The PDK used here is IHP SG13G2 with a modified .lib file: the timing, capacitance and power values were changed, while the .lef, .gds and wire RC files are unchanged. All results below are for the modified .lib, and differ from what the original PDK gives.

[src/rtl/rs_syndrome.sv]
// Streaming Reed-Solomon syndrome calculator: one Horner accumulator per root
// alpha^(FCR+j), with a separate output bank that is loaded at each frame end.
package gf_pkg;
    localparam int unsigned SYMB_WIDTH = 8;
    localparam int unsigned ROOTS_NUM  = 16;
    localparam int unsigned N_LEN      = 255;
    localparam logic [SYMB_WIDTH:0] GF_POLY = 9'h11D;

    function automatic logic [SYMB_WIDTH-1:0] gf_mul(input logic [SYMB_WIDTH-1:0] a,
                                                     input logic [SYMB_WIDTH-1:0] b);
        logic [SYMB_WIDTH-1:0] p;
        logic [SYMB_WIDTH-1:0] x;
        p = '0;
        x = a;
        for (int unsigned i = 0; i < SYMB_WIDTH; i++) begin
            if (b[i]) p = p ^ x;
            x = x[SYMB_WIDTH-1] ? ((x << 1) ^ GF_POLY[SYMB_WIDTH-1:0]) : (x << 1);
        end
        return p;
    endfunction

    function automatic logic [SYMB_WIDTH-1:0] gf_alpha_pow(input int unsigned e);
        logic [SYMB_WIDTH-1:0] r;
        r    = '0;
        r[0] = 1'b1;
        for (int unsigned i = 0; i < e % ((1 << SYMB_WIDTH) - 1); i++)
            r = gf_mul(r, SYMB_WIDTH'(2));
        return r;
    endfunction
endpackage

module rs_syndrome
    import gf_pkg::*;
#(
    parameter int unsigned FCR = 0
) (
    input  logic                  aclk,
    input  logic                  aresetn,
    input  logic [SYMB_WIDTH-1:0] s_tdata,
    input  logic                  s_tvalid,
    input  logic                  s_tlast,
    output logic                  s_tready,
    output logic [SYMB_WIDTH-1:0] syndrome [ROOTS_NUM-1:0],
    output logic                  syndrome_vld,
    output logic                  syndrome_nz,
    output logic                  frame_err
);
    localparam int unsigned      CNT_W   = $clog2(N_LEN + 1);
    localparam logic [CNT_W-1:0] CNT_MAX = CNT_W'(N_LEN);

    typedef enum logic {IDLE, ACCUM} state_t;
    state_t state_q, state_d;

    logic [SYMB_WIDTH-1:0] acc_q   [ROOTS_NUM-1:0];
    logic [SYMB_WIDTH-1:0] acc_mul [ROOTS_NUM-1:0];
    logic [SYMB_WIDTH-1:0] acc_d   [ROOTS_NUM-1:0];
    logic [CNT_W-1:0]      cnt_q, cnt_inc;
    logic                  over_q, over_inc;
    logic                  accept, first_beat, frame_end, acc_nz;

    assign accept = s_tvalid & s_tready;

    for (genvar g = 0; g < ROOTS_NUM; g++) begin : g_root
        localparam logic [SYMB_WIDTH-1:0] ROOT = gf_alpha_pow(FCR + g);
        assign acc_mul[g] = gf_mul(acc_q[g], ROOT);
    end

    always_ff @(posedge aclk or negedge aresetn) begin
        if (!aresetn) state_q <= IDLE;
        else          state_q <= state_d;
    end

    always_comb begin
        state_d = state_q;
        case (state_q)
            IDLE:    if (accept && !s_tlast) state_d = ACCUM;
            ACCUM:   if (accept && s_tlast)  state_d = IDLE;
            default: state_d = IDLE;
        endcase
    end

    always_comb begin
        first_beat = accept && (state_q == IDLE);
        frame_end  = accept && s_tlast;
    end

    always_comb begin
        acc_nz = 1'b0;
        for (int unsigned j = 0; j < ROOTS_NUM; j++) begin
            acc_d[j] = first_beat ? s_tdata : (acc_mul[j] ^ s_tdata);
            acc_nz   = acc_nz | (|acc_d[j]);
        end
    end

    // cnt_q is already 0 in IDLE (cleared at frame end), so no per-state base mux.
    // over_q remembers a count that ran past N_LEN while the counter sat saturated.
    always_comb begin
        cnt_inc  = (cnt_q == CNT_MAX) ? cnt_q : cnt_q + 1'b1;
        over_inc = over_q | (cnt_q == CNT_MAX);
    end

    always_ff @(posedge aclk or negedge aresetn) begin
        if (!aresetn) begin
            s_tready     <= 1'b0;
            cnt_q        <= '0;
            over_q       <= 1'b0;
            syndrome_vld <= 1'b0;
            syndrome_nz  <= 1'b0;
            frame_err    <= 1'b0;
            for (int unsigned j = 0; j < ROOTS_NUM; j++) begin
                acc_q[j]    <= '0;
                syndrome[j] <= '0;
            end
        end else begin
            s_tready     <= 1'b1;
            syndrome_vld <= frame_end;
            if (accept) begin
                for (int unsigned j = 0; j < ROOTS_NUM; j++) acc_q[j] <= acc_d[j];
                if (s_tlast) begin
                    cnt_q       <= '0;
                    over_q      <= 1'b0;
                    syndrome_nz <= acc_nz;
                    frame_err   <= over_inc | (cnt_inc != CNT_MAX);
                    for (int unsigned j = 0; j < ROOTS_NUM; j++) syndrome[j] <= acc_d[j];
                end else begin
                    cnt_q  <= cnt_inc;
                    over_q <= over_inc;
                end
            end
        end
    end
endmodule
[config.mk]
export PLATFORM = ihp-sg13g2
export DESIGN_NAME = rs_syndrome
export DESIGN_NICKNAME = d
export VERILOG_FILES = /design/src/rtl/rs_syndrome.sv
export SDC_FILE = /design/constraint.sdc
export NUM_CORES = 1
export LEC_CHECK = 0
export ABC_AREA = 1
export BUFFER_PORTS_ARGS = -buffer_cell sg13g2_buf_2
export CAP_MARGIN = 20
export CELL_PAD_IN_SITES_DETAIL_PLACEMENT = 1
export CELL_PAD_IN_SITES_GLOBAL_PLACEMENT = 1
export CORE_MARGIN = 25
export CORE_UTILIZATION = 53
export CTS_BUF_LIST = sg13g2_buf_4 sg13g2_buf_8
export DETAILED_ROUTE_END_ITERATION = 10
export LIB_FILES = /design/modified/sg13g2_stdcell_typ_1p20V_25C.lib
export PLACE_DENSITY = 0.86
export SLEW_MARGIN = 10
export SYNTH_ARGS = -nofsm -noshare
export SYNTH_HDL_FRONTEND = slang
export SYNTH_SLANG_ARGS = --single-unit
[constraint.sdc]
create_clock -name aclk -period 3.8 [get_ports aclk]
set_input_delay 0.38 -clock aclk [delete_from_list [all_inputs] [get_ports aclk]]
set_output_delay 0.38 -clock aclk [all_outputs]
set_load 0.02 [all_outputs]
[ihp-sg13g2_excerpts/config.mk]
# Some lines of ihp-sg13g2/config.mk
# The design's config.mk overrides what is set with ?=.
export DONT_USE_CELLS += \
sg13g2_lgcp_1 \
sg13g2_sighold \
sg13g2_slgcp_1 \
sg13g2_dfrbp_2
export CORE_MARGIN ?= 17.5
export PLACE_DENSITY ?= 0.65
export MIN_ROUTING_LAYER    ?= Metal2
export MAX_ROUTING_LAYER    ?= Metal5
[ihp-sg13g2_excerpts/tech.lef]
# Some lines of ihp-sg13g2/lef/sg13g2_tech.lef
LAYER Metal2
  TYPE ROUTING ;
  DIRECTION VERTICAL ;
  PITCH 0.48 ;
  WIDTH 0.20 ;
END Metal2
LAYER Metal3
  TYPE ROUTING ;
  DIRECTION HORIZONTAL ;
  PITCH 0.42 ;
  WIDTH 0.20 ;
END Metal3
LAYER Metal4
  TYPE ROUTING ;
  DIRECTION VERTICAL ;
  PITCH 0.48 ;
  WIDTH 0.20 ;
END Metal4
LAYER Metal5
  TYPE ROUTING ;
  DIRECTION HORIZONTAL ;
  PITCH 0.42 ;
  WIDTH 0.20 ;
END Metal5
# Some lines of ihp-sg13g2/lef/sg13g2_stdcell.lef
SITE CoreSite
  CLASS CORE ;
  SIZE 0.48 BY 3.78 ;
END CoreSite
[ihp-sg13g2_excerpts/setRC.tcl]
# Some lines of ihp-sg13g2/setRC.tcl
# kohm/um and pF/um, for estimates until the routed wires are extracted.
set_layer_rc -layer Metal2 -resistance 2.53519E-03 -capacitance 1.69121E-04
set_layer_rc -layer Metal3 -resistance 1.54329E-03 -capacitance 1.82832E-04
set_layer_rc -layer Metal4 -resistance 6.31424E-04 -capacitance 1.66454E-04
set_layer_rc -layer Metal5 -resistance 6.84051E-04 -capacitance 8.57431E-05
set_wire_rc -signal -resistance 2.07259E-03 -capacitance 1.73072E-04
set_wire_rc -clock -resistance 2.48603E-03 -capacitance 1.44812E-04
[ihp-sg13g2_excerpts/modified/cells.lib]
/* modified .lib: these are not the original PDK's values */
/* An excerpt, not the whole library; the values are the modified ones that the flow read. Cells:
   for some kinds of gate, the type with the most total area after synthesis (run 1). Some cells of
   the worst setup path after layout (run 1) are included. Delay tables are given for some arcs of
   that path, cut to the rows and columns near its slews and loads. The other tables are samples,
   cut to their first index points. Everything else is left out. */
/* /design/modified/sg13g2_stdcell_typ_1p20V_25C.lib (modified) */
library (sg13g2_stdcell_typ_1p20V_25C) {
  delay_model : table_lookup;
  capacitive_load_unit (1,pf);
  leakage_power_unit : "1pW";
  time_unit : "1ns";
  voltage_unit : "1V";
  nom_voltage : 1.2;
  power_lut_template (POWER_7x7ds1) {
    variable_1 : input_transition_time;
    variable_2 : total_output_net_capacitance;
  }
  lu_table_template (TIMING_DELAY_7x7ds1) {
    variable_1 : input_net_transition;
    variable_2 : total_output_net_capacitance;
  }
  power_lut_template (passive_POWER_7x1ds1) {
    variable_1 : input_transition_time;
  }
  cell (sg13g2_a21oi_1) {
    area : 9.072;
    cell_leakage_power : 57.2385;
    pin (Y) {
      direction : "output";
      function : "!((A1*A2)+B1)";
      max_capacitance : 0.3;
      timing () {
        related_pin : "A1";
        timing_sense : negative_unate;
        timing_type : combinational;
        cell_rise (TIMING_DELAY_7x7ds1) {
          index_1 ("0.0186, 0.0966");
          index_2 ("0.001, 0.0234");
          values ( \
            "0.0614524, 0.234101", \
            "0.0951686, 0.276622" \
          );
        }
      }
    }
    pin (A1) {
      direction : "input";
      capacitance : 0.00349615;
    }
    pin (A2) {
      direction : "input";
      capacitance : 0.00353741;
    }
    pin (B1) {
      direction : "input";
      capacitance : 0.00333882;
    }
  }
  cell (sg13g2_and2_1) {
    area : 9.072;
    cell_leakage_power : 127.977;
    pin (X) {
      direction : "output";
      function : "(A*B)";
      max_capacitance : 0.3;
      timing () {
        related_pin : "A";
        timing_sense : positive_unate;
        timing_type : combinational;
        cell_rise (TIMING_DELAY_7x7ds1) {
          index_1 ("0.0186, 0.0966, 0.174");
          index_2 ("0.001, 0.0234");
          values ( \
            "0.0669605, 0.136433", \
            "0.0994721, 0.169927", \
            "0.120807, 0.192097" \
          );
        }
      }
    }
    pin (A) {
      direction : "input";
      capacitance : 0.00366129;
    }
    pin (B) {
      direction : "input";
      capacitance : 0.00365201;
    }
  }
  cell (sg13g2_buf_1) {
    area : 7.2576;
    cell_leakage_power : 52.9522;
    pin (X) {
      direction : "output";
      function : "A";
      max_capacitance : 0.3;
    }
    pin (A) {
      direction : "input";
      capacitance : 0.00219549;
    }
  }
  cell (sg13g2_buf_2) {
    area : 9.072;
    pin (X) {
      direction : "output";
      function : "A";
      max_capacitance : 0.6;
      timing () {
        related_pin : "A";
        timing_sense : positive_unate;
        timing_type : combinational;
        cell_rise (TIMING_DELAY_7x7ds1) {
          index_1 ("0.0186, 0.0966, 0.174");
          index_2 ("0.001, 0.0468, 0.078");
          values ( \
            "0.0409299, 0.0921275, 0.124076", \
            "0.0682611, 0.120248, 0.152161", \
            "0.0859451, 0.139013, 0.170975" \
          );
        }
      }
    }
    pin (A) {
      direction : "input";
      capacitance : 0.00254068;
    }
  }
  cell (sg13g2_dfrbpq_1) {
    area : 48.9888;
    cell_leakage_power : 250.153;
    pin (Q) {
      direction : "output";
      function : "IQ";
      max_capacitance : 0.3;
      timing () {
        related_pin : "CLK";
        timing_sense : non_unate;
        timing_type : rising_edge;
        cell_rise (TIMING_DELAY_7x7ds1) {
          index_1 ("0.0186, 0.0966");
          index_2 ("0.001, 0.0234, 0.039");
          values ( \
            "0.14537, 0.206047, 0.246331", \
            "0.180311, 0.241523, 0.281915" \
          );
        }
      }
    }
    pin (CLK) {
      direction : "input";
      capacitance : 0.00332362;
      internal_power () {
        rise_power (passive_POWER_7x1ds1) {
          index_1 ("0.0186, 0.0966");
          values ( \
            "0.0132562, 0.0127926" \
          );
        }
      }
    }
    pin (D) {
      direction : "input";
      capacitance : 0.00170354;
    }
    pin (RESET_B) {
      direction : "input";
      capacitance : 0.00610399;
    }
    ff (IQ,IQN) {
      clear : "RESET_B'";
      clocked_on : "CLK";
      next_state : "D";
    }
  }
  cell (sg13g2_inv_1) {
    area : 5.4432;
    cell_leakage_power : 37.8019;
    pin (Y) {
      direction : "output";
      function : "!(A)";
      max_capacitance : 0.3;
      timing () {
        related_pin : "A";
        timing_sense : negative_unate;
        timing_type : combinational;
        cell_fall (TIMING_DELAY_7x7ds1) {
          index_1 ("0.0186, 0.0966, 0.174");
          index_2 ("0.001, 0.0234");
          values ( \
            "0.0212757, 0.0771986", \
            "0.0424621, 0.1261", \
            "0.0539353, 0.162528" \
          );
        }
      }
    }
    pin (A) {
      direction : "input";
      capacitance : 0.00272408;
    }
  }
  cell (sg13g2_mux2_1) {
    area : 18.144;
    cell_leakage_power : 125.633;
    pin (X) {
      direction : "output";
      function : "(!S*A0)+(S*A1)";
      max_capacitance : 0.3;
      timing () {
        related_pin : "A0";
        timing_sense : positive_unate;
        timing_type : combinational;
        cell_rise (TIMING_DELAY_7x7ds1) {
          index_1 ("0.0186, 0.0966");
          index_2 ("0.001, 0.0234");
          values ( \
            "0.0855388, 0.162", \
            "0.12399, 0.200812" \
          );
        }
      }
    }
    pin (A0) {
      direction : "input";
      capacitance : 0.00397619;
    }
    pin (A1) {
      direction : "input";
      capacitance : 0.00412499;
    }
    pin (S) {
      direction : "input";
      capacitance : 0.00722194;
    }
  }
  cell (sg13g2_nand2_1) {
    area : 7.2576;
    cell_leakage_power : 70.6837;
    pin (Y) {
      direction : "output";
      function : "!(A*B)";
      max_capacitance : 0.3;
      internal_power () {
        related_pin : "B";
        rise_power (POWER_7x7ds1) {
          index_1 ("0.0186, 0.0966");
          index_2 ("0.001, 0.0234, 0.039");
          values ( \
            "0.00184142, 0.0019807, 0.0019574", \
            "0.00169741, 0.0018522, 0.0018571" \
          );
        }
      }
    }
    pin (A) {
      direction : "input";
      capacitance : 0.00291479;
    }
    pin (B) {
      direction : "input";
      capacitance : 0.0030079;
    }
  }
  cell (sg13g2_nand2_2) {
    area : 10.8864;
    pin (Y) {
      direction : "output";
      function : "!(A*B)";
      max_capacitance : 0.6;
      timing () {
        related_pin : "B";
        timing_sense : negative_unate;
        timing_type : combinational;
        cell_fall (TIMING_DELAY_7x7ds1) {
          index_1 ("0.0966, 0.174");
          index_2 ("0.001, 0.0468, 0.078");
          values ( \
            "0.0516199, 0.153138, 0.213625", \
            "0.0636537, 0.181533, 0.24476" \
          );
        }
      }
    }
    pin (A) {
      direction : "input";
      capacitance : 0.00564754;
    }
    pin (B) {
      direction : "input";
      capacitance : 0.00577026;
    }
  }
  cell (sg13g2_nor2_1) {
    area : 7.2576;
    cell_leakage_power : 51.4126;
    pin (Y) {
      direction : "output";
      function : "!(A+B)";
      max_capacitance : 0.3;
    }
    pin (A) {
      direction : "input";
      capacitance : 0.00328393;
    }
    pin (B) {
      direction : "input";
      capacitance : 0.00315258;
    }
  }
  cell (sg13g2_nor2_2) {
    area : 10.8864;
    pin (Y) {
      direction : "output";
      function : "!(A+B)";
      max_capacitance : 0.3;
      timing () {
        related_pin : "B";
        timing_sense : negative_unate;
        timing_type : combinational;
        cell_rise (TIMING_DELAY_7x7ds1) {
          index_1 ("0.0186, 0.0966");
          index_2 ("0.001, 0.0234, 0.039, 0.0648");
          values ( \
            "0.034167, 0.109249, 0.159473, 0.241737", \
            "0.0567434, 0.146566, 0.197918, 0.280759" \
          );
        }
      }
    }
    pin (A) {
      direction : "input";
      capacitance : 0.00626759;
    }
    pin (B) {
      direction : "input";
      capacitance : 0.00605267;
    }
  }
  cell (sg13g2_o21ai_1) {
    area : 9.072;
    cell_leakage_power : 60.7872;
    pin (Y) {
      direction : "output";
      function : "!((A1+A2)*B1)";
      max_capacitance : 0.3;
      timing () {
        related_pin : "A2";
        timing_sense : negative_unate;
        timing_type : combinational;
        cell_rise (TIMING_DELAY_7x7ds1) {
          index_1 ("0.0186, 0.0966");
          index_2 ("0.001, 0.0234");
          values ( \
            "0.043278, 0.160109", \
            "0.0650441, 0.186474" \
          );
        }
      }
    }
    pin (A1) {
      direction : "input";
      capacitance : 0.00377614;
    }
    pin (A2) {
      direction : "input";
      capacitance : 0.00374147;
    }
    pin (B1) {
      direction : "input";
      capacitance : 0.00359479;
    }
  }
  cell (sg13g2_tiehi) {
    area : 7.2576;
    cell_leakage_power : 27.2911;
    pin (L_HI) {
      direction : "output";
      function : "1";
    }
  }
  cell (sg13g2_xnor2_1) {
    area : 14.5152;
    cell_leakage_power : 177.238;
    pin (Y) {
      direction : "output";
      function : "!(A^B)";
      max_capacitance : 0.3;
      timing () {
        related_pin : "B";
        timing_sense : non_unate;
        timing_type : combinational;
        cell_fall (TIMING_DELAY_7x7ds1) {
          index_1 ("0.0186, 0.0966");
          index_2 ("0.001, 0.0234, 0.039");
          values ( \
            "0.0350442, 0.115119, 0.168906", \
            "0.0567257, 0.145796, 0.2003" \
          );
        }
      }
      internal_power () {
        related_pin : "B";
        rise_power (POWER_7x7ds1) {
          index_1 ("0.0186, 0.0966, 0.174");
          index_2 ("0.001, 0.0234, 0.039");
          values ( \
            "0.00986378, 0.00982278, 0.009599", \
            "0.00944566, 0.00964115, 0.00959364", \
            "0.00945258, 0.00965843, 0.00959025" \
          );
        }
      }
    }
    pin (A) {
      direction : "input";
      capacitance : 0.00680237;
    }
    pin (B) {
      direction : "input";
      capacitance : 0.00615686;
    }
  }
}
The following results are with the modified .lib, not the original.
# After elaboration in Yosys (flattened, before gate mapping)
# Cells that the tools add are included.
[word_totals] word_cells=289 output_inout_bits=132 regBits=270
[classes] addsub=1 muxes=95 n_reduce_logical=21 eq_ne=2 n_bitwise=131
[op_table] op="5-bit 2-to-1 mux" count=73
[op_table] op="8-bit bitwise XOR" count=39
[op_table] op="4-bit inverter" count=73
[op_table] op="8-bit 2-to-1 mux" count=18
[op_table] op="8-bit OR reduction" count=16
[op_table] op="1-bit bitwise OR" count=17
[op_table] op="8-bit by 1-bit adder with 8-bit output, second input constant" count=1
[op_table] op="8-bit equality test, second input constant" count=1
[op_table] op="8-bit != test, second input constant" count=1
[op_table] op="1-bit logical AND" count=3
[op_table] op="1-bit 2-to-1 mux" count=3
[op_table] op="1-bit one-hot mux with 2 select lines" count=1
[op_table] op="2-bit AND reduction" count=1
[op_table] op="1-bit bitwise AND" count=1
[op_table] op="1-bit zero test" count=1
[op_table] op="1-bit inverter" count=1

# Depth between registers and ports, before layout
# Gate-level depths: netlist (run 1).
[logic_depth] depth_word=26 mapped_depth=18

# Worst setup path before layout (run 1)
# OpenSTA, ideal clock, no wires.
[synth_timing] kind="input -> register" startpoint="input s_tvalid" endpoint="register syndrome_nz" setup_ps=109 stages=16 n_path_buf=3 path_slack_ps=2234 required_time_ps=3691 arrival_ps=1457 path_cell_list="nand3_1 > buf_1 > buf_4 > buf_4 > nand2_1 > xnor2_1 > nand2_1 > nor2_1 > nand2_1 > nor3_1 > nor2b_2 > nand2_2 > nor2_2 > nand2_2 > o21ai_1 > inv_1"
[synth_via] elab_chain_cells=19 word_cells_on_any_way=50 classes_between="mux: 16; bitwise: 16; reduce/logical: 18"
[synth_lines] element="from (decl)" line_no="40" text="input logic s_tvalid,"
[synth_lines] element="1-bit bitwise AND (*)" line_no="61" text="assign accept = s_tvalid & s_tready;"
[synth_lines] element="1-bit logical AND" line_no="83" text="first_beat = accept && (state_q == IDLE);"
[synth_lines] element="8-bit 2-to-1 mux" line_no="90" text="acc_d[j] = first_beat ? s_tdata : (acc_mul[j] ^ s_tdata);"
[synth_lines] element="8-bit OR reduction" line_no="91" text="acc_nz = acc_nz | (|acc_d[j]);"
[synth_lines] element="1-bit bitwise OR (15 in a row)" line_no="91"
[synth_lines] element="to (signal assigned)" line_no="122" text="syndrome_nz <= acc_nz;"
[synth_lines] element="to (decl)" line_no="45" text="output logic syndrome_nz,"
# Mark *: on every way between the ends. The rest lies on a longest branch, timed or not.
# A chain may end at the register's enable or synchronous reset.

# Worst setup path after layout (run 1)
# Same ends and word-level chain as after synthesis.

# The excerpt's cells in the synthesized netlist (run 1)
[synth_cells_by_type] lib_cell="dfrbpq_1" count=270 area_um2=13227.0
[synth_cells_by_type] lib_cell="xnor2_1" count=277 area_um2=4020.7
[synth_cells_by_type] lib_cell="nand2_1" count=488 area_um2=3541.7
[synth_cells_by_type] lib_cell="mux2_1" count=115 area_um2=2086.6
[synth_cells_by_type] lib_cell="o21ai_1" count=153 area_um2=1388.0
[synth_cells_by_type] lib_cell="buf_1" count=100 area_um2=725.8
[synth_cells_by_type] lib_cell="inv_1" count=95 area_um2=517.1
[synth_cells_by_type] lib_cell="nor2_1" count=55 area_um2=399.2
[synth_cells_by_type] lib_cell="nand2_2" count=33 area_um2=359.3
[synth_cells_by_type] lib_cell="buf_2" count=20 area_um2=181.4
[synth_cells_by_type] lib_cell="nor2_2" count=16 area_um2=174.2
[synth_cells_by_type] lib_cell="a21oi_1" count=2 area_um2=18.1
[synth_cells_by_type] lib_cell="and2_1" count=2 area_um2=18.1
[synth_cells_by_type] lib_cell="tiehi" count=1 area_um2=7.3
[synth_cells_by_type] lib_cell="types not in the excerpt (16)" count=255 area_um2=3202.4
[synth_cells_by_type] lib_cell="all cells" count=1882 area_um2=29866.8

# Cell delays on the worst setup path of the routed design (run 1)
# Loads are pin plus wire capacitance. Wire resistance can move a delay away from a plain table lookup.
[layout_launch] kind="input -> register" port_arrival_ns=0.3800
[layout_arcs] lib_cell="buf_2" arc="A->X" edges="rise->rise" wire_delay_in_ns=0.0001 input_transition_ns=0.0001 load_pF=0.0079 arc_delay_ns=0.0421
[layout_arcs] lib_cell="nand3_1" arc="B->Y" edges="rise->fall" wire_delay_in_ns=0.0001 input_transition_ns=0.0194 load_pF=0.0407 arc_delay_ns=0.2619
[layout_arcs] lib_cell="buf_1" arc="A->X" edges="fall->fall" wire_delay_in_ns=0.0008 input_transition_ns=0.3120 load_pF=0.0338 arc_delay_ns=0.1562
[layout_arcs] lib_cell="buf_1" arc="A->X" edges="fall->fall" wire_delay_in_ns=0.0005 input_transition_ns=0.0822 load_pF=0.0386 arc_delay_ns=0.1235
[layout_arcs] lib_cell="buf_1" arc="A->X" edges="fall->fall" wire_delay_in_ns=0.0009 input_transition_ns=0.0911 load_pF=0.0297 arc_delay_ns=0.1120
[layout_arcs] lib_cell="buf_1" arc="A->X" edges="fall->fall" wire_delay_in_ns=0.0005 input_transition_ns=0.0715 load_pF=0.0394 arc_delay_ns=0.1210
[layout_arcs] lib_cell="nand2_1" arc="A->Y" edges="fall->rise" wire_delay_in_ns=0.0012 input_transition_ns=0.0928 load_pF=0.0089 arc_delay_ns=0.0653
[layout_arcs] lib_cell="xnor2_1" arc="B->Y" edges="rise->fall" wire_delay_in_ns=0.0001 input_transition_ns=0.0545 load_pF=0.0190 arc_delay_ns=0.1124
[layout_arcs] lib_cell="nor2_1" arc="A->Y" edges="fall->rise" wire_delay_in_ns=0.0002 input_transition_ns=0.1306 load_pF=0.0038 arc_delay_ns=0.0984
[layout_arcs] lib_cell="nand3_1" arc="C->Y" edges="rise->fall" wire_delay_in_ns=0.0000 input_transition_ns=0.0775 load_pF=0.0157 arc_delay_ns=0.1510
[layout_arcs] lib_cell="nor3_1" arc="A->Y" edges="fall->rise" wire_delay_in_ns=0.0004 input_transition_ns=0.1377 load_pF=0.0047 arc_delay_ns=0.1584
[layout_arcs] lib_cell="nor2b_2" arc="B_N->Y" edges="rise->rise" wire_delay_in_ns=0.0000 input_transition_ns=0.1242 load_pF=0.0110 arc_delay_ns=0.1706
[layout_arcs] lib_cell="nand2_2" arc="A->Y" edges="rise->fall" wire_delay_in_ns=0.0002 input_transition_ns=0.0724 load_pF=0.0076 arc_delay_ns=0.0528
[layout_arcs] lib_cell="nor2_2" arc="B->Y" edges="fall->rise" wire_delay_in_ns=0.0001 input_transition_ns=0.0388 load_pF=0.0272 arc_delay_ns=0.1307
[layout_arcs] lib_cell="nand2_2" arc="B->Y" edges="rise->fall" wire_delay_in_ns=0.0009 input_transition_ns=0.1394 load_pF=0.0062 arc_delay_ns=0.0707
[layout_arcs] lib_cell="o21ai_1" arc="A2->Y" edges="fall->rise" wire_delay_in_ns=0.0001 input_transition_ns=0.0388 load_pF=0.0039 arc_delay_ns=0.0641
[layout_arcs] lib_cell="inv_1" arc="A->Y" edges="rise->fall" wire_delay_in_ns=0.0000 input_transition_ns=0.0563 load_pF=0.0028 arc_delay_ns=0.0370
[layout_capture] arrival_ns=2.3143 required_time_ns=3.8985 path_slack_ns=1.5842

The following results are with the modified .lib, not the original.
==> results of run 1 <==
state kept, by name, summed over array words and instances, names as in the netlist:
register and cells:
acc_mul 8, s_tready 1, syndrome_nz 1, frame_err 1, cnt_q 8, acc_q 120, over_q 1, state_q 1
syndrome 128, syndrome_vld 1
cells by family (layout without fill, tap and decap cells):
group / after synthesis / in the layout / share of synthesized area, %
AO/OA/AOI/OAI: 156 / 156 / 4.74
XOR/XNOR: 340 / 340 / 16.5
buffers and inverters: 250 / 442 / 7.41
flip-flops: 270 / 270 / 44.3
multiplexers: 116 / 116 / 7.05
other: 1 / 1 / 0.0243
AND/OR/NAND/NOR: 749 / 749 / 20.0
Yosys cell counts, drive strengths merged:
cell / instances
a21oi: 2
inv: 100
nor2b: 2
a22oi: 1
mux2: 116
nand2: 521
xnor2: 277
xor2: 63
nand3b: 5
o21ai: 153
nand4: 17
nor4: 1
nand3: 98
nand2b: 30
dfrbpq: 270
tiehi: 1
nor2: 71
and2: 2
buf: 150
nor3: 2
per-layer routing:
layer	GRT usage, %	wire length [um]	up-vias
Metal1	-	-	6529
Metal2	27.8	37600	6343
Metal3	16.3	29000	278
Metal4	0.156	1910	9
Metal5	0	85	-
cell type report:
type | instances | area, um2
fill | 3733 | 23700
multi-input combinational | 1361 | 14400
sequential | 270 | 13200
timing repair buffer | 292 | 2380
clock buffer | 50 | 1180
inverter | 100 | 557
tie | 1 | 7.26
per-stage QoR:
stage	setup slack (ps)	util (%)	hold WS, ps
final	1580	57.3	256
after global routing	1410	57.3	272
after CTS	1630	57.3	259
after detailed placement	1420	55.2	253
after global placement	1510	55.2	249
after floorplan	2230	-	240
worst min path at each step:
stage / endpoint / startpoint / slack, ps / depth (start not counted)
floorplan: cnt_q[6] / cnt_q[6] / 240 / 2
global placement: syndrome[107] / syndrome[107] / 250 / 2
detailed placement: syndrome[77] / syndrome[77] / 250 / 2
CTS: syndrome[77] / syndrome[77] / 260 / 2
global route: syndrome[123] / syndrome[123] / 270 / 2
finish: syndrome[123] / syndrome[123] / 260 / 2
worst max-delay path: stages:
cell and delay (ps):
sg13g2_buf_2 40, sg13g2_nand3_1 260, sg13g2_buf_1 160, sg13g2_buf_1 120, sg13g2_buf_1 110, sg13g2_buf_1 120
sg13g2_nand2_1 70, sg13g2_xnor2_1 110, sg13g2_nor2_1 100, sg13g2_nand3_1 150, sg13g2_nor3_1 160, sg13g2_nor2b_2 170
sg13g2_nand2_2 50, sg13g2_nor2_2 130, sg13g2_nand2_2 70, sg13g2_o21ai_1 60, sg13g2_inv_1 40
==> flow_metrics.env, run 1 <==
export IMPL_most_area_hungry_cell_type_in_the_yosys_netlist="sg13g2_dfrbpq_1"
export IMPL_timing_rr_end="syndrome_nz"
export IMPL_post_cts_resized=0
export IMPL_report_final_slew_viol_count=0
export IMPL_synth_area_leaders="sg13g2_dfrbpq_1 44%, sg13g2_xnor2_1 13%, sg13g2_nand2_1 12%"
export IMPL_syn_avg_cell_area_um2=15.9
export IMPL_via_count_of_the_first_global_routing_pass=13800
export IMPL_synth_cell_types=30
export IMPL_boundaryPins=144
export IMPL_dieHeight_um=287
export IMPL_end_kind="flop"
export IMPL_fp_row_count=62
export IMPL_total_placed_instance_area_um2=30600
export IMPL_overflow=0
export IMPL_avgRoutedWirePerCell_um=33.1
export IMPL_cts_buffers=43
export IMPL_maxCapViolations=0
export IMPL_clkSinkCount=270
export IMPL_chipWidth_um=287
export IMPL_htreeDepth=3
export IMPL_synth_top_area_share_pct=44.3
export IMPL_gp_routability_congestion=0.503
export IMPL_reg2regPathDepth=17
export IMPL_initial_utilization_pct=53.9
export IMPL_post_route_period_util_pct=58.3
export IMPL_syn_inst=1882
export IMPL_ys_seq_elements=270
export IMPL_grt_total_usage_pct=10.7
export IMPL_layout_drive_gt1_share_pct=12.1
export IMPL_run_status="finished, final reports clean"
export IMPL_tapcell_inserted=0
export IMPL_cts_hold_buf=0
export IMPL_reg2reg_setup_slack_ps=1600
export IMPL_headroom_to_the_max_slew_limit_pct=86.0
export IMPL_worst_skew_pair_later_pin_latency_ps=200
export IMPL_cts_max_path_buffers=3
export IMPL_drc_errors=0
export IMPL_mapped_nets=1894
export IMPL_max_clock_freq_ghz=0.451
export IMPL_grt_pass1_wl_mm=103
export IMPL_layout_area_overhead_vs_synth_pct=6.37
export IMPL_synthesis_yosys_warnings=1
export IMPL_worst_setup_hold_path_clk_slew_ps=30
export IMPL_mostFrequentLayoutCell="sg13g2_nand2_1"
export IMPL_final_std_cells_w_o_fill=2074
export IMPL_dr_first_iter_drc_count=819
export IMPL_layout_min_cycle_time_ps=2220
export IMPL_arrival_time_of_the_worst_setup_path_ps=2310
export IMPL_vias_per_cell=6.34
export IMPL_port_buffer_count=143
export IMPL_numPlacedInstances=2024
export IMPL_number_of_antenna_violations_at_the_first_check_in_global_routing=0
export IMPL_grt_start_max_net_pins=9
export IMPL_worst_setup_path_type="in2reg"
export IMPL_worst_setup_path_startpoint="s_tvalid"
export IMPL_final_setup_skew_ps=6.90
export IMPL_synth_cell_area_um2=29900
export IMPL_tns_setup_ps=0
export IMPL_crit_path_max_fanout=8
export IMPL_post_route_antenna_net_violation_count=0
export IMPL_n_antenna_cell=0
export IMPL_totalWireLength_mm=68.6
export IMPL_clk_tree_root_cell="sg13g2_buf_8"
export IMPL_core_area_um2=55500
export IMPL_timing_critical_path_to="syndrome_nz"
export IMPL_detail_route_first_pass_iterations=5
export IMPL_numnets_final=2081
export IMPL_worst_r2r_startpoint="state_q"
export IMPL_cts_tree="done"
export IMPL_rsz0062_at_grt="false"
export IMPL_dr_total_vias=13200
export IMPL_transition_time_at_the_pin_with_the_least_slew_margin_ps=350
export IMPL_fp_dieArea_um2=82600
export IMPL_cts_repair_timing_setup_buffer_count=0
export IMPL_hold_path_class="reg2reg"
export IMPL_hpwlAfterDp_mm=54.0
export IMPL_drv_fanout=0
export IMPL_fin_hold_viols=0
export IMPL_setup_viol_count_final=0
export IMPL_mostFrequentLayoutCells="488 x sg13g2_nand2_1, 277 x sg13g2_xnor2_1, 270 x sg13g2_dfrbpq_1"
export IMPL_yosysSeqAreaShare_pct=44.3
export IMPL_required_ps=3900
export IMPL_cp_start_kind="input pin"
export IMPL_post_route_cell_area_um2=31800
Power of run 1 is not shown: default switching activity piles up to over one toggle a cycle in this logic, so the estimate is an artifact.
==> inputs of run 2 (changes only) <==
- CORE_UTILIZATION: 53 -> 45
- PLACE_DENSITY: 0.86 -> 0.77
- clock period: 3.8 -> 1.8 ns (I/O delays scaled with it)
The following results are with the modified .lib, not the original.
==> run 2 against run 1 <==
- global-route usage shrank 1.3 points
- sequential cell count is the same
- die area grew 15%
- final cell count grew 6.3%
- non-clock buffer count grew 126
- critical path depth shrank 2
- hold slack lost 110 ps
- register-to-register slack lost 1500 ps
- clock skew grew 6.1 ps
- first-iteration DRC count shrank 23%
- clock-buffer cell count grew 4
==> flow_metrics.env, run 2 (same netlist as run 1, synthesis figures left out) <==
export IMPL_dr_wl_metal3_mm=30.3
export IMPL_cp_start_kind="flop"
export IMPL_boundaryPins=144
export IMPL_cts_hold_buf=0
export IMPL_worst_setup_hold_path_clk_slew_ps=30
export IMPL_final_setup_skew_ps=13.0
export IMPL_cpMostUsedCell="sg13g2_nand2_1"
export IMPL_arrival_time_of_the_worst_setup_path_ps=1780
export IMPL_gp_routability_congestion=0.506
export IMPL_drc_errors=0
export IMPL_vias_per_cell=6.00
export IMPL_timing_rr_end="syndrome_nz"
export IMPL_grt_pass1_wl_mm=104
export IMPL_utilization_pct=50.7
export IMPL_timing_critical_path_to="syndrome_nz"
export IMPL_cts_buffers=44
export IMPL_chipWidth_um=308
export IMPL_crit_path_max_fanout=5
export IMPL_clkSinkCount=270
export IMPL_mostFrequentLayoutCells="485 x sg13g2_nand2_1, 277 x sg13g2_xnor2_1, 267 x sg13g2_dfrbpq_1"
export IMPL_post_route_worst_setup_slack_ps=123
export IMPL_crit_path_top_delay_cell="sg13g2_dfrbpq_1"
export IMPL_max_clock_freq_ghz=0.596
export IMPL_layout_area_overhead_vs_synth_pct=10.4
export IMPL_largest_register="syndrome"
export IMPL_number_of_antenna_violations_at_the_first_check_in_global_routing=0
export IMPL_via_count_of_the_first_global_routing_pass=14000
export IMPL_fp_dieArea_um2=94600
export IMPL_overflow=0
export IMPL_headroom_to_the_max_slew_limit_pct=86.9
export IMPL_reg2reg_setup_slack_ps=120
export IMPL_dr_first_iter_drc_count=629
export IMPL_cts_tree="done"
export IMPL_tapcell_inserted=0
export IMPL_mostFrequentLayoutCell="sg13g2_nand2_1"
export IMPL_cpPeakStageDelay_ps=270
export IMPL_port_buffer_count=143
export IMPL_hpwlAfterDp_mm=55.8
export IMPL_multiInputGateArea_um2=14500
export IMPL_reg_top3="syndrome x128, acc_q x120"
export IMPL_fin_hold_viols=0
export IMPL_layout_drive_gt1_share_pct=13.8
export IMPL_fp_row_count=67
export IMPL_numnets_final=2208
export IMPL_post_route_cell_area_um2=33000
export IMPL_totalWireLength_mm=69.8
export IMPL_drv_fanout=0
export IMPL_initial_utilization_pct=45.9
export IMPL_cts_max_path_buffers=3
export IMPL_wl_metal2_mm=37.9
export IMPL_post_route_antenna_net_violation_count=0
export IMPL_htreeDepth=3
export IMPL_required_ps=1910
export IMPL_worst_r2r_startpoint="acc_q[87]"
export IMPL_worst_setup_path_startpoint="acc_q[87]"
export IMPL_wl_metal4_mm=1.54
export IMPL_holdWs_ps=148
export IMPL_reg2regPathDepth=15
export IMPL_detail_route_first_pass_iterations=4
export IMPL_n_antenna_cell=0
export IMPL_layout_area_seq_um2=13200
export IMPL_grt_start_max_net_pins=9
export IMPL_setup_viol_count_final=0
export IMPL_report_final_slew_viol_count=0
export IMPL_largest_register_ff_count=128
export IMPL_worst_skew_pair_later_pin_latency_ps=210
export IMPL_nFillCells=4494
export IMPL_run_status="finished, final reports clean"
export IMPL_hold_path_class="in2reg"
export IMPL_post_route_period_util_pct=93.2
export IMPL_dp_slack_ps=65.3
export IMPL_total_placed_instance_area_um2=31400
export IMPL_layout_min_cycle_time_ps=1680
export IMPL_dieHeight_um=308
export IMPL_end_kind="flop"
export IMPL_worst_setup_path_type="reg2reg"
export IMPL_dr_total_vias=13200
export IMPL_maxCapViolations=0
export IMPL_crit_path_cell_trace="xnor2_1 -> nand2_1 -> nand2_1 -> xnor2_1 -> nand2_1 -> nand2_1 -> nand2_1 -> nand3_1 -> nand2_1 -> nand2_2 -> nand2_1 -> nor2_2 -> nand2_2 -> o21ai_1 -> inv_1"
export IMPL_grt_total_usage_pct=9.47
export IMPL_avgRoutedWirePerCell_um=31.7
export IMPL_transition_time_at_the_pin_with_the_least_slew_margin_ps=328
export IMPL_core_area_um2=65000
export IMPL_clk_tree_root_cell="sg13g2_buf_8"
-- run 2: timing repair --
| item | in CTS | in global routing |
|---|---|---|
| resized for setup | 0 | 17 |
| endpoints found under the setup margin | 0 | 1 |
| setup buffers | 0 | 31 |
-- run 2: per-layer routing --
layer / vias up / GRT usage [%] / share of wire [%]
Metal4: 4 / 0.136 / 2.2
Metal5: - / 0 / 0.062
Metal3: 198 / 14.9 / 43
Metal1: 6816 / - / -
Metal2: 6219 / 23.8 / 54
-- run 2: through the flow --
step           TNS, ps  instances
6_report             0       2205
5_1_grt          -5.29       2205
4_1_cts              0       2174
3_5_place_dp         0       2119
3_3_place_gp         0       2119
2_1_floorplan        0       1882
-- run 2: worst min-delay path by stage --
| stage | slack, ps | start | endpoint | cells after the start |
|---|---|---|---|---|
| final | 150 | s_tlast | syndrome[49] | 2 |
| after floorplan | 240 | cnt_q[6] | cnt_q[6] | 2 |
| after CTS | 120 | s_tlast | syndrome[49] | 2 |
| after detailed placement | 250 | syndrome[122] | syndrome[122] | 2 |
| after global placement | 250 | syndrome[122] | syndrome[122] | 2 |
| after global routing | 130 | s_tlast | syndrome[49] | 2 |
-- run 2: cell type report --
| class | count | share of cell area, % |
|---|---|---|
| inverter | 100 | 1.69 |
| sequential | 270 | 40.1 |
| tie | 1 | 0.0220 |
| clock inverter | 1 | 0.0330 |
| timing repair buffer | 418 | 10.5 |
| multi-input combinational | 1361 | 43.9 |
| clock buffer | 54 | 3.78 |
-- run 2: critical path: cells and delay by family (launching register included) --
kind,cells,cell delay [ps]
compound gates,1,70
flops,1,270
simple gates,11,870
xor+xnor,2,330
buf+inv,1,40
Power of run 2 is left out for the same reason.
==> inputs of run 3 (changes only) <==
- CORE_UTILIZATION: 45 -> 44
- CTS_BUF_LIST: sg13g2_buf_4 sg13g2_buf_8 -> not set
- PLACE_DENSITY: 0.77 -> 0.76
The following results are with the modified .lib, not the original.
==> run 3 against run 2 <==
- via count grew 0.48%
- non-clock buffer count shrank 19
- sequential share of layout area down 0.76 points
- cell area grew 1.9%
- sequential cell count is the same
- clock skew shrank 1.1 ps
- final cell count shrank 1.1%
- clock-buffer cell count is 4 lower
- die area rose by 1.9%
- core utilization down 0.36 points
- first-iteration DRC count is 7.3% lower
- critical endpoint unchanged
- largest cell class unchanged
==> flow_metrics.env, run 3 (same netlist as run 1, synthesis figures left out) <==
export IMPL_layout_drive_gt1_share_pct=13.6
export IMPL_dr_wl_metal3_mm=30.7
export IMPL_worst_setup_path_startpoint="acc_q[103]"
export IMPL_cts_max_path_buffers=3
export IMPL_required_ps=1920
export IMPL_max_clock_freq_ghz=0.593
export IMPL_run_status="finished, final reports clean"
export IMPL_fin_hold_viols=0
export IMPL_n_antenna_cell=0
export IMPL_critical_path_top_delay_family="simple AND/OR/NAND/NOR gates"
export IMPL_end_kind="flop"
export IMPL_drc_errors=0
export IMPL_htreeDepth=3
export IMPL_timing_rr_end="syndrome_nz"
export IMPL_fp_dieArea_um2=96400
export IMPL_dieHeight_um=311
export IMPL_wl_metal2_mm=37.3
export IMPL_timing_critical_path_to="syndrome_nz"
export IMPL_gp_routability_congestion=0.499
export IMPL_avgRoutedWirePerCell_um=32.1
export IMPL_via_count_of_the_first_global_routing_pass=14200
export IMPL_reg_top3="syndrome x128, acc_q x120"
export IMPL_dp_slack_ps=-37.4
export IMPL_clkSinkCount=270
export IMPL_post_route_period_util_pct=93.7
export IMPL_route_top_layer_used="Metal5"
export IMPL_cts_buffers=43
export IMPL_cts_hold_buf=0
export IMPL_worst_skew_pair_later_pin_latency_ps=220
export IMPL_post_route_worst_setup_slack_ps=113
export IMPL_tapcell_inserted=0
export IMPL_reg2regPathDepth=14
export IMPL_overflow=0
export IMPL_boundaryPins=144
export IMPL_maxCapViolations=0
export IMPL_largest_register_ff_count=128
export IMPL_cpMostUsedCell="sg13g2_nand2_2"
export IMPL_dr_first_iter_drc_count=583
export IMPL_layout_area_overhead_vs_synth_pct=12.5
export IMPL_arrival_time_of_the_worst_setup_path_ps=1800
export IMPL_crit_path_top_delay_cell="sg13g2_dfrbpq_1"
export IMPL_drv_fanout=0
export IMPL_numnets_final=2188
export IMPL_mostFrequentLayoutCells="483 x sg13g2_nand2_1, 277 x sg13g2_xnor2_1, 269 x sg13g2_dfrbpq_1"
export IMPL_transition_time_at_the_pin_with_the_least_slew_margin_ps=373
export IMPL_report_final_slew_viol_count=0
export IMPL_post_route_antenna_net_violation_count=0
export IMPL_vias_per_cell=6.10
export IMPL_final_setup_skew_ps=11.8
export IMPL_hpwlAfterDp_mm=56.3
export IMPL_largest_register="syndrome"
export IMPL_totalWireLength_mm=70.0
export IMPL_crit_path_max_fanout=6
export IMPL_number_of_antenna_violations_at_the_first_check_in_global_routing=0
export IMPL_wl_metal4_mm=1.95
export IMPL_grt_pass1_wl_mm=105
export IMPL_worst_setup_hold_path_clk_slew_ps=20
export IMPL_core_area_um2=66700
export IMPL_port_buffer_count=143
export IMPL_timing_critical_path_buf_inv=1
export IMPL_chipWidth_um=311
export IMPL_dr_total_vias=13300
export IMPL_detail_route_first_pass_iterations=5
export IMPL_crit_path_cell_trace="xnor2_1 -> nand2_2 -> nand3_1 -> nand2_2 -> nand2_1 -> nand3_1 -> xnor2_1 -> nand2_1 -> nor2b_2 -> nand2_2 -> nor2_2 -> nand2_2 -> o21ai_1 -> inv_1"
export IMPL_cp_start_kind="flop"
export IMPL_fp_row_count=68
export IMPL_worst_r2r_startpoint="acc_q[103]"
export IMPL_worst_setup_path_type="reg2reg"
export IMPL_hold_path_class="in2reg"
export IMPL_setup_viol_count_final=0
export IMPL_cpPeakStageDelay_ps=270
export IMPL_mostFrequentLayoutCell="sg13g2_nand2_1"
export IMPL_reg2reg_setup_slack_ps=110
export IMPL_worst_path_stages=14
export IMPL_headroom_to_the_max_slew_limit_pct=85.1
export IMPL_grt_total_usage_pct=9.33
export IMPL_clk_tree_root_cell="sg13g2_buf_8"
export IMPL_initial_utilization_pct=44.7
export IMPL_cts_tree="done"
export IMPL_grt_start_max_net_pins=9
export IMPL_layout_min_cycle_time_ps=1690
## run 3: routing by layer
metal	up-vias	track usage [%]
Metal1	6765	-
Metal2	6297	22.8
Metal3	235	15.0
Metal4	4	0.310
Metal5	-	0
## run 3: how the worst min path moves through the flow
stage	end	slack, ps	cells after the start	startpoint
after floorplan	cnt_q[6]	240	2	cnt_q[6]
after global placement	syndrome[82]	250	2	syndrome[82]
after detailed placement	syndrome[100]	250	2	syndrome[100]
after CTS	syndrome[49]	100	2	s_tlast
after global routing	syndrome[49]	100	2	s_tlast
final	syndrome[49]	140	2	s_tlast
## run 3: what timing repair did
| item | in CTS | in global routing |
|---|---|---|
| setup buffers | 0 | 16 |
| setup endpoints to repair | 1 | 1 |
| pin swaps | 0 | 20 |
| gates resized for setup | 1 | 19 |
## run 3: final cells by class
class	instances	area [um2]
tie	1	7.26
clock buffer	50	2050
fill	4575	33100
multi-input combinational	1361	14500
inverter	100	557
timing repair buffer	399	3290
sequential	270	13200
## run 3: metrics by stage
stage / util (%) / instance area (um2) / hold WS, ps / instances / setup TNS [ps]
4_1_cts: 50.1 / 33400 / 104 / 2165 / 0
6_report: 50.3 / 33600 / 141 / 2181 / 0
2_1_floorplan: - / 29900 / 240 / 1882 / 0
3_5_place_dp: 47.0 / 31400 / 254 / 2115 / -37.4
3_3_place_gp: 47.0 / 31400 / 248 / 2115 / -16.2
5_1_grt: 50.3 / 33600 / 101 / 2181 / -8.03
Power of run 3 is left out for the same reason.
